[src/rtl/dualram_pkg.sv]
// ============================================================================
// Module   : dualram_pkg
// Purpose  : Shared sizes and types for the 8x4 dual-port RAM burst reader.
// Revision : 1.0  initial release
// ============================================================================
`default_nettype none

package dualram_pkg;

    localparam int DW    = 4;
    localparam int AW    = 3;
    localparam int DEPTH = 2 ** AW;
    localparam int LW    = 3;

    typedef enum logic {
        IDLE  = 1'b0,
        BURST = 1'b1
    } rd_state_t;

    typedef logic [AW-1:0] addr_t;
    typedef logic [DW-1:0] data_t;
    typedef logic [LW-1:0] len_t;

endpackage

`default_nettype wire

[src/rtl/dualram_rr_arb.sv]
// ============================================================================
// Module   : dualram_rr_arb
// Purpose  : Two-requester round-robin arbiter with a last-served pointer.
// Revision : 1.0  initial release
// ============================================================================
`default_nettype none

module dualram_rr_arb
    import dualram_pkg::*;
(
    input  logic       clk,
    input  logic       rst,
    input  logic [1:0] req,
    input  logic       update,
    output logic [1:0] gnt
);

    // Index of the port served most recently; starts at 1 so port 0 wins first.
    logic r_last;

    always_comb begin
        gnt = 2'b00;
        case (req)
            2'b01:   gnt = 2'b01;
            2'b10:   gnt = 2'b10;
            2'b11:   gnt = r_last ? 2'b01 : 2'b10;
            default: gnt = 2'b00;
        endcase
    end

    always_ff @(posedge clk) begin
        if (rst) begin
            r_last <= 1'b1;
        end else if (update && (gnt != 2'b00)) begin
            r_last <= gnt[1];
        end
    end

endmodule

`default_nettype wire

[src/rtl/dualram_burst_reader.sv]
// ============================================================================
// Module   : dualram_burst_reader
// Purpose  : 8x4 RAM with one write port and a two-port arbitrated burst reader.
// Revision : 1.0  initial release
// ============================================================================
`default_nettype none

module dualram_burst_reader
    import dualram_pkg::*;
(
    input  logic          clk,
    input  logic          rst,
    input  logic          wr_en,
    input  logic [AW-1:0] wr_addr,
    input  logic [DW-1:0] wr_data,
    input  logic          rd_req0,
    input  logic [AW-1:0] rd_addr0,
    input  logic [2:0]    rd_len0,
    input  logic          rd_req1,
    input  logic [AW-1:0] rd_addr1,
    input  logic [2:0]    rd_len1,
    output logic          rd_ack0,
    output logic          rd_ack1,
    output logic          out_valid,
    input  logic          out_ready,
    output logic [DW-1:0] out_data,
    output logic          out_port,
    output logic          out_last,
    output logic          busy
);

    data_t     r_mem [DEPTH];
    rd_state_t r_state, w_state_nxt;
    addr_t     r_addr, w_addr_nxt;
    len_t      r_beats, w_beats_nxt;
    data_t     r_data, w_data_nxt;
    logic      r_valid, w_valid_nxt;
    logic      r_port, w_port_nxt;
    logic      r_last, w_last_nxt;
    logic      r_busy, w_busy_nxt;
    logic [1:0] r_ack, w_ack_nxt;

    logic [1:0] w_gnt;
    logic       w_arb_update;
    logic       w_sel;
    addr_t      w_req_addr, w_step_addr;
    len_t       w_req_len;
    data_t      w_req_data, w_step_data;

    dualram_rr_arb u_arb (
        .clk    (clk),
        .rst    (rst),
        .req    ({rd_req1, rd_req0}),
        .update (w_arb_update),
        .gnt    (w_gnt)
    );

    // Memory is never cleared, so writes land even while rst is high.
    always_ff @(posedge clk) begin
        if (wr_en) begin
            r_mem[wr_addr] <= wr_data;
        end
    end

    assign w_sel       = w_gnt[1];
    assign w_req_addr  = w_sel ? rd_addr1 : rd_addr0;
    assign w_req_len   = w_sel ? rd_len1  : rd_len0;
    assign w_step_addr = r_addr + addr_t'(1);

    // Write-first bypass for whichever address is being loaded this edge.
    assign w_req_data  = (wr_en && (wr_addr == w_req_addr))  ? wr_data : r_mem[w_req_addr];
    assign w_step_data = (wr_en && (wr_addr == w_step_addr)) ? wr_data : r_mem[w_step_addr];

    always_comb begin
        w_state_nxt  = r_state;
        w_addr_nxt   = r_addr;
        w_beats_nxt  = r_beats;
        w_data_nxt   = r_data;
        w_valid_nxt  = r_valid;
        w_port_nxt   = r_port;
        w_last_nxt   = r_last;
        w_busy_nxt   = r_busy;
        w_ack_nxt    = 2'b00;
        w_arb_update = 1'b0;

        case (r_state)
            IDLE: begin
                if (rd_req0 || rd_req1) begin
                    w_arb_update = 1'b1;
                    w_state_nxt  = BURST;
                    w_ack_nxt    = w_gnt;
                    w_addr_nxt   = w_req_addr;
                    w_beats_nxt  = w_req_len;
                    w_port_nxt   = w_sel;
                    w_data_nxt   = w_req_data;
                    w_valid_nxt  = 1'b1;
                    w_last_nxt   = (w_req_len == len_t'(0));
                    w_busy_nxt   = 1'b1;
                end
            end
            BURST: begin
                if (r_valid && out_ready) begin
                    if (r_last) begin
                        w_state_nxt = IDLE;
                        w_valid_nxt = 1'b0;
                        w_last_nxt  = 1'b0;
                        w_busy_nxt  = 1'b0;
                    end else begin
                        w_addr_nxt  = w_step_addr;
                        w_beats_nxt = r_beats - len_t'(1);
                        w_data_nxt  = w_step_data;
                        w_last_nxt  = (r_beats == len_t'(1));
                    end
                end
            end
            default: w_state_nxt = IDLE;
        endcase
    end

    always_ff @(posedge clk) begin
        if (rst) begin
            r_state <= IDLE;
            r_addr  <= '0;
            r_beats <= '0;
            r_data  <= '0;
            r_valid <= 1'b0;
            r_port  <= 1'b0;
            r_last  <= 1'b0;
            r_busy  <= 1'b0;
            r_ack   <= 2'b00;
        end else begin
            r_state <= w_state_nxt;
            r_addr  <= w_addr_nxt;
            r_beats <= w_beats_nxt;
            r_data  <= w_data_nxt;
            r_valid <= w_valid_nxt;
            r_port  <= w_port_nxt;
            r_last  <= w_last_nxt;
            r_busy  <= w_busy_nxt;
            r_ack   <= w_ack_nxt;
        end
    end

    assign rd_ack0   = r_ack[0];
    assign rd_ack1   = r_ack[1];
    assign out_valid = r_valid;
    assign out_data  = r_data;
    assign out_port  = r_port;
    assign out_last  = r_last;
    assign busy      = r_busy;

endmodule

`default_nettype wire
[config.mk]
export PLATFORM = asap7
export DESIGN_NAME = dualram_burst_reader
export DESIGN_NICKNAME = d
export VERILOG_FILES = /design/src/rtl/dualram_pkg.sv /design/src/rtl/dualram_rr_arb.sv /design/src/rtl/dualram_burst_reader.sv
export SDC_FILE = /design/constraint.sdc
export NUM_CORES = 1
export LEC_CHECK = 0
export ABC_CLOCK_PERIOD_IN_PS = 280
export BUFFER_PORTS_ARGS = -buffer_cell BUFx2_ASAP7_75t_R
export CAP_MARGIN = 30
export CORE_ASPECT_RATIO = 0.7
export CORE_MARGIN = 0.5
export CORE_UTILIZATION = 54
export CORNER = TC
export CTS_CLUSTER_DIAMETER = 10
export DETAILED_ROUTE_END_ITERATION = 16
export PLACE_DENSITY = 0.89
export SLEW_MARGIN = 20
export SYNTH_ARGS = -nofsm -noshare
export SYNTH_HDL_FRONTEND = slang
export SYNTH_SLANG_ARGS = --single-unit
[constraint.sdc]
# times in ps, capacitances in fF
create_clock -name clk -period 280 [get_ports clk]
set_input_delay 56 -clock clk [delete_from_list [all_inputs] [get_ports clk]]
set_output_delay 56 -clock clk [all_outputs]
set_load 2 [all_outputs]
* Word-level counts from Yosys, hierarchy flattened
Memory sizes are Yosys's and may differ from the RTL's.
Index checks and enable logic that the tools add are counted.
** Storage, ports and cells
- Output and inout port bits :: 10
- Word-level logic and storage cells :: 69
- Input bits :: 25
- RAM bits :: 32
- Memories kept :: 1
- Register bits :: 17
** Operators by class
- Add/subtract/negate cells :: 2
- Bitwise operators :: 2
- Muxes and demuxes :: 33
- Equal/unequal tests :: 10
- Reductions and logical operators :: 12
** Memories
- r_mem :: depth 8, bits a word 4, read ports 2, clocked after Yosys merged registers in 0, write ports 1, line dualram_burst_reader.sv:32 : data_t r_mem [DEPTH];
** Operators by type and width (number)
- 2-to-1 mux 3 bit :: 8
- 2-to-1 mux 4 bit :: 5
- 2-to-1 mux 1 bit :: 12
- one-hot mux 3 bit (2 select lines) :: 2
- one-hot mux 4 bit (2 select lines) :: 1
- == test 3 bit :: 2
- one-hot mux 1 bit (2 select lines) :: 3
- one-hot mux 2 bit (3 select lines) :: 1
- AND reduction 3 bit :: 2
- == test 2 bit, second input constant :: 2
- logical AND 1 bit :: 4
- != test 2 x 1 -> 1 bit, second input constant :: 2
- != test 2 bit, second input constant :: 2
- AND reduction 2 bit :: 2
- adder 3 x 1 -> 3 bit, second input constant :: 1
- == test 3 x 1 -> 1 bit, second input constant :: 1
- logical NOT 3 bit :: 1
- OR reduction 3 bit :: 1
- subtractor 3 x 1 -> 3 bit, second input constant :: 1
- == test 2 x 1 -> 1 bit, second input constant :: 1
- 2-to-1 mux 2 bit :: 1
- inverter 1 bit :: 2
- nonzero test 2 bit :: 1
- logical OR 1 bit :: 1

* Longest topological paths before layout
Gate-level depths: netlist (run 1).
- Word-level depth :: 8
- Mapped depth :: 9

* Cells and area by module
A second synthesis (run 1) with hierarchy kept.
** Second synthesis, totals
- Cells, all modules :: 386
- Area total of the unflattened synthesis :: 45.533 µm²
** Modules (own cells, without submodules)
- dualram_burst_reader :: instances 1, seq. area each 13.997 µm², area an instance 44.600 µm², cells each 377
- dualram_rr_arb :: instances 1, seq. area each 0.292 µm², area an instance 0.933 µm², cells each 9

* Worst setup path before layout (run 1)
No wires, ideal clock.
- Path type :: reg-to-reg
- From :: register u_arb.r_last
- To :: register r_data[2] (netlist: out_data[2])
- Arrival :: 289.1 ps
- Cell stages (with the launch flop) :: 9
- Data required time :: 259.7 ps
- Period minus slack after synthesis :: 309.4 ps
- Setup slack :: -29.4 ps
- Buffers on the path :: 2
- Path through :: DFFHQNx1 -> OAI21x1 -> AO21x1 -> BUFx6f -> BUFx12f -> AOI22x1 -> NAND2x2 -> AO31x2 -> AO32x2
** On the way
- Longest elaborated chain between the ends :: 8
** Ends and longest elaborated chain
- start, declared :: line dualram_rr_arb.sv:19 : logic r_last;
- start signal, assigned :: line dualram_rr_arb.sv:35 : r_last <= gnt[1];
- 2-to-1 mux 2 bit (*) :: line dualram_rr_arb.sv:26 : 2'b11: gnt = r_last ? 2'b01 : 2'b10;
- one-hot mux 2 bit (3 select lines) (*) :: line dualram_rr_arb.sv:23 : case (req)
- 2-to-1 mux 3 bit (*) :: line dualram_burst_reader.sv:66 : assign w_req_addr = w_sel ? rd_addr1 : rd_addr0;
- parallel branches: the longest is 2 deep, another holds memory read (8 x 4 bit)
- 2-to-1 mux 4 bit (*) :: line dualram_burst_reader.sv:71 : assign w_req_data = (wr_en && (wr_addr == w_req_addr)) ? wr_data : r_mem[w_req_addr];
- 2-to-1 mux 4 bit (*) :: line dualram_burst_reader.sv:88 : if (rd_req0 || rd_req1) begin
- one-hot mux 4 bit (2 select lines) (*) :: line dualram_burst_reader.sv:86 : case (r_state)
- end signal, assigned :: line dualram_burst_reader.sv:135 : r_data <= w_data_nxt;
- end, declared :: line dualram_burst_reader.sv:36 : data_t r_data, w_data_nxt;
Mark *: on every way between the ends. The select of a mux whose other input is x is not followed.
A chain may end at the register's enable or synchronous reset.

* Worst setup path in the final report (run 1)
Ends and elaborated chain as after synthesis.

==> results.cfg, run 1 <==
[run_status]
outcome = finished with violations
violations = setup timing

[power]
power.internal_mw = 0.468
power_mw = 0.690
power_frac_clock_pct = 21.1
p_leak_nw = 41.8
ir_worst_vdd_uv = 6850
pwr-share-seq_pct = 43.1
powerDensity_mw_per_mm2 = 13300
p_comb_share_pct = 35.8
p_switching_mw = 0.222
switching_share_pct = 32.1

[worst_setup_path]
cp-start-kind = flip-flop
ff2ff_setup_slack_ps = -13
crit_required_ps = 328
path_cells = BUFx3, OAI21x1, BUFx3, BUFx3, NAND2x2, AOI22x1, AO31x2, AO31x2, AO32x2
critical_path_class = flip-flop to flip-flop
cpPeakStageDelay_ps = 62
cpMaxStageDelayCell = DFFHQNx1
path_delay_family = compound AO/OA/AOI/OAI gates
path_depth = 9
reg2reg_depth = 9
path_buf_inv = 3
cp_data_arrival_time_ps = 340
path_max_fanout = 5
endpoint_kind = flip-flop
cp_common_cell = BUFx3

[logic_synthesis]
ys_types = 34
syn_area_um2 = 45.9
synth_seq_cells = 49
synth.area.top_cells = DFFHQNx1 31%, NAND2x1 9.1%, OA21x2 7.8%
synth_top_cell_area_share_pct = 31.1
seq_area_frac_synth_pct = 31.1
synthCells = 380
ys_warn_count = 1
syn_nets = 405
synth_top_cell_by_area = DFFHQNx1
synth_area_per_cell_um2 = 0.121

[timing]
relSlewSlack_pct = 74.3
rsz0062_at_grt = yes
drv_slew = 0
final-setup-viol-count = 5
fmax_mhz = 3420
worst_pin_slew_ps = 82.3
period_share_pct = 105
clock_skew_ps = 5.08
finalHoldViolCount = 0
fin_crit_ps = 293
fin_ws_ps = -12.8

[clock_tree]
root_buffer = BUFx4
numCtsBuffers = 5
cts.sinks = 49
clock_path_buffers = 2
clk_latency_ps = 61
htreeDepth = 2
ctsHoldBuffers = 0
cts_tree = built
clkTransAtPathRegs_ps = 31

[routing]
viasPerCell = 7.72
vias = 3720
wl_per_cell_um = 2.04
antenna_left = 0
route.detailed.drc = 0
drt_iter0_drc = 84
wirelength_um = 982
drt_first_pass_iters = 4

[cells_and_area]
final_common_cell = DFFHQNx1
multi_input_area_um2 = 27.3
antennaDiodeCount = 0
n_fill_cell = 396
drive_gt1_share_pct = 40.4
syn_to_final_growth_pct = 12.9
regArea_um2 = 14.3
utilization_pct = 62.5
nets = 450
final_cell_mix = 49 x DFFHQNx1, 47 x NAND2x1, 39 x INVx1, 35 x OA21x2, 34 x BUFx2

[floorplanning]
die_area_um2 = 105
fp.dieH_um = 8.72
fp-row-count = 28
core_area_um2 = 82.9
die_x_um = 12.0
start_util_pct = 55.4
ioPinCount = 35

[global_route]
grt_pass1_vias = 3118
grt_start_max_net_pins = 38
grt.overflow.total = 0
grt_usage_pct = 11.3
grt_pass1_wl_um = 1510

[worst_hold_path]
min_path_cells = 2
hold_path_class = input port to flip-flop

[run]
drv_cap = 0

[place]
dp.final_hpwl_um = 744
pre_cts_ws_ps = -30.6
gp_routability_congestion = 0.601
io_buffers = 34
## repair_timing
| item | 4_1_cts | 5_1_grt |
|---|---|---|
| resized for setup | 1 | 2 |
| setup endpoints to repair | 4 | 5 |
| setup buffers | 2 | 0 |
| pin swaps | 7 | 3 |
## synth_stat cells, drive strengths merged
master  number
AND2         9
AND3        12
AND4         5
AND5         1
AO21        33
AO221        8
AO31         8
AO32         5
AOI21        4
AOI211       2
AOI22        1
BUF         30
DFFHQN      49
INV         41
NAND2       49
NOR2        27
NOR3         1
OA21        35
OA211       22
OA222        2
OA31         1
OAI21        2
OR2          4
OR3         19
OR4          4
XNOR2        4
XOR2         2
## worst paths after layout
kind	start	to
max	u_arb.r_last	out_data[2]
min	rst	busy
max reg2reg	u_arb.r_last	out_data[2]
min reg2reg	r_mem[0][3]	r_mem[0][3]
## layout make-up
type / count / area share (%)
Multi-Input combinational cell: 260 / 52.6
Sequential cell: 49 / 27.6
Timing Repair Buffer: 68 / 11.0
Inverter: 41 / 3.57
Tap cell: 56 / 3.15
Clock buffer: 6 / 1.83
Clock inverter: 2 / 0.338
## logic make-up after synthesis
group	share of synthesized area, %
xor+xnor	2.10
simple gates	25.6
flops	31.1
buf+inv	9.71
compound gates	31.5
## per-stage QoR
step                      cells  cell area [µm²]  setup TNS, ps  hold slack (ps)
after CTS                   482             51.7          -38.5             23.9
after floorplan             380             45.9           -103             64.3
final                       482             51.8          -51.4             23.3
after detailed placement    472             50.4           -133             65.3
after global routing        482             51.8          -75.4             23.8
after global placement      472             50.4           -117             65.8
## worst register-to-register path: cells and delay by family (launching register included)
| kind | cells | stage delay, ps |
|---|---|---|
| AO/OA/AOI/OAI | 5 | 138 |
| buffers and inverters | 3 | 71 |
| flip-flops | 1 | 62 |
| AND/OR/NAND/NOR | 1 | 9 |
## power groups by stage
stage | Sequential, mW | Combinational [mW] | Clock, mW
final | 0.297 | 0.247 | 0.146
after global routing | 0.299 | 0.255 | 0.150
after CTS | 0.297 | 0.243 | 0.145
after detailed placement | 0.305 | 0.241 | 0
after global placement | 0.305 | 0.238 | 0
after floorplan | 0.300 | 0.203 | 0
## flip-flops by register name, summed over array words and instances (netlist names)
name / count
r_mem: 32
out_data: 4
r_addr: 3
r_beats: 3
r_ack: 2
busy: 1
out_last: 1
out_port: 1
r_state: 1
u_arb.r_last: 1
## routing by layer
layer / GRT usage [%] / share of wire [%] / wire length (µm)
M4: 3.81 / 16 / 161
M3: 18.8 / 42 / 409
M6: 0 / 0 / 0
M5: 2.00 / 2.4 / 24
M7: 0 / 0 / 0
M2: 30.7 / 39 / 387
Note: power is estimated with default switching activity, not from simulation.
==> run 2: changes to the inputs <==
--- a/config.mk
+++ b/config.mk
@@ -15,6 +15,7 @@
 export CTS_CLUSTER_DIAMETER = 10
 export DETAILED_ROUTE_END_ITERATION = 16
 export PLACE_DENSITY = 0.89
+export RECOVER_POWER = 50
 export SLEW_MARGIN = 20
 export SYNTH_ARGS = -nofsm -noshare
 export SYNTH_HDL_FRONTEND = slang
==> results.cfg, run 2 (synthesized netlist as in run 1, its figures left out) <==
[timing]
fmax_mhz = 3440
relSlewSlack_pct = 74.6
period_share_pct = 104
final-setup-viol-count = 5
finalHoldViolCount = 0
rsz0062_at_grt = yes
fin_ws_ps = -11.1
fin_tns_setup_ps = -44.7
fin_crit_ps = 291
clock_skew_ps = 4.91
drv_slew = 0
worst_pin_slew_ps = 81.2
finalHoldWorstSlack_ps = 23.6

[routing]
wl_per_cell_um = 2.03
antenna_left = 0
dr_wl_m4_um = 167
m2_length_um = 380
dr_wl_m3_um = 404
vias = 3690
route.detailed.drc = 0
drt_first_pass_iters = 4
wirelength_um = 979
viasPerCell = 7.66
drt_iter0_drc = 85

[floorplanning]
die_x_um = 12.0
die_area_um2 = 105
fp.dieH_um = 8.72
core_area_um2 = 82.9
start_util_pct = 55.4
ioPinCount = 35
fp-row-count = 28

[global_route]
grt_pass1_vias = 3118
grt_start_max_net_pins = 38
grt_pass1_wl_um = 1510
grt_usage_pct = 11.3
grt.overflow.total = 0

[cells_and_area]
regMostFlops = r_mem
n_fill_cell = 399
final_common_cell = DFFHQNx1
final_cell_mix = 49 x DFFHQNx1, 47 x NAND2x1, 39 x INVx1, 37 x BUFx2, 35 x OA21x2
drive_gt1_share_pct = 40.4
nets = 450
antennaDiodeCount = 0
largest_reg_flops = 32
syn_to_final_growth_pct = 12.8

[clock_tree]
cts.sinks = 49
clock_path_buffers = 2
root_buffer = BUFx4
htreeDepth = 2
clkTransAtPathRegs_ps = 30
clk_latency_ps = 61
ctsHoldBuffers = 0
numCtsBuffers = 5
cts_tree = built

[power]
p_leak_nw = 41.7
ir_worst_vdd_uv = 6850
powerDensity_mw_per_mm2 = 13300
power_mw = 0.689

[run_status]
outcome = finished with violations
violations = setup timing

[worst_setup_path]
cpPeakStageDelay_ps = 62
cp-start-kind = flip-flop
path_max_fanout = 33
cpMaxStageDelayCell = DFFHQNx1
cp_data_arrival_time_ps = 339
path_cells = BUFx3, OAI21x1, AO21x1, BUFx10, OA21x2, AO221x1, AO31x2, AO32x2
critical_path_class = flip-flop to flip-flop
endpoint_kind = flip-flop
crit_required_ps = 328

[place]
dp.final_hpwl_um = 744
pre_cts_ws_ps = -30.6
gp_routability_congestion = 0.601
io_buffers = 34

[worst_hold_path]
hold_path_class = input port to flip-flop

[run]
drv_cap = 0
## run 2: cell count changes in the layout (fill, tap and decap cells not counted)
cell and delta:
BUFx2 +3, BUFx3 -3
## run 2: final cells by class
cell class              instances  area, µm²  share of cell area, %
clock inverters                 2      0.175                  0.338
inverters                      41       1.85                   3.58
flip-flops and latches         49       14.3                   27.6
well taps                      56       1.63                   3.15
repair buffers                 68       5.64                   10.9
multi-input cells             260       27.3                   52.6
clock buffers                   6      0.948                   1.83
## run 2: timing repair
item | 4_1_cts | 5_1_grt
gates resized for setup | 1 | 2
endpoints found under the setup margin | 4 | 5
pin swaps | 7 | 3
setup buffers | 2 | 0
hold endpoints to repair | 0 | 0
## run 2: worst max-delay path: cells and delay by family, from the launching register on
family	cells	cell delay, ps
AOI/OAI and AO/OA	6	151
DFF	1	62
buffers and inverters	2	58
## run 2: worst paths after layout
path           startpoint          end  slack (ps)  depth (start not counted)
max          u_arb.r_last  out_data[2]         -11                          8
max reg2reg  u_arb.r_last  out_data[2]         -11                          8
min reg2reg   r_mem[0][3]  r_mem[0][3]          65                          2
min                   rst         busy          24                          2
## run 2: layer usage
metal | up-vias | GRT usage (%) | share of wire, %
M1 | 1400 | - | -
M2 | 1920 | 30.7 | 39
M3 | 327 | 18.8 | 41
M4 | 43 | 3.81 | 17
M5 | 0 | 2.00 | 2.7
M6 | 0 | 0 | 0
M7 | - | 0 | 0
## run 2: power breakdown
group	switching, mW	leakage [nW]	internal [mW]
registers	0.0362	11.2	0.261
logic	0.111	29.0	0.135
clock network	0.0741	1.52	0.0718
total	0.222	41.7	0.468
## run 2: through the flow
step / cells / util, % / area, µm²
final: 482 / 62.5 / 51.8
after global routing: 482 / 62.5 / 51.8
after CTS: 482 / 62.4 / 51.7
after detailed placement: 472 / 60.8 / 50.4
after global placement: 472 / 60.8 / 50.4
after floorplan: 380 / - / 45.9
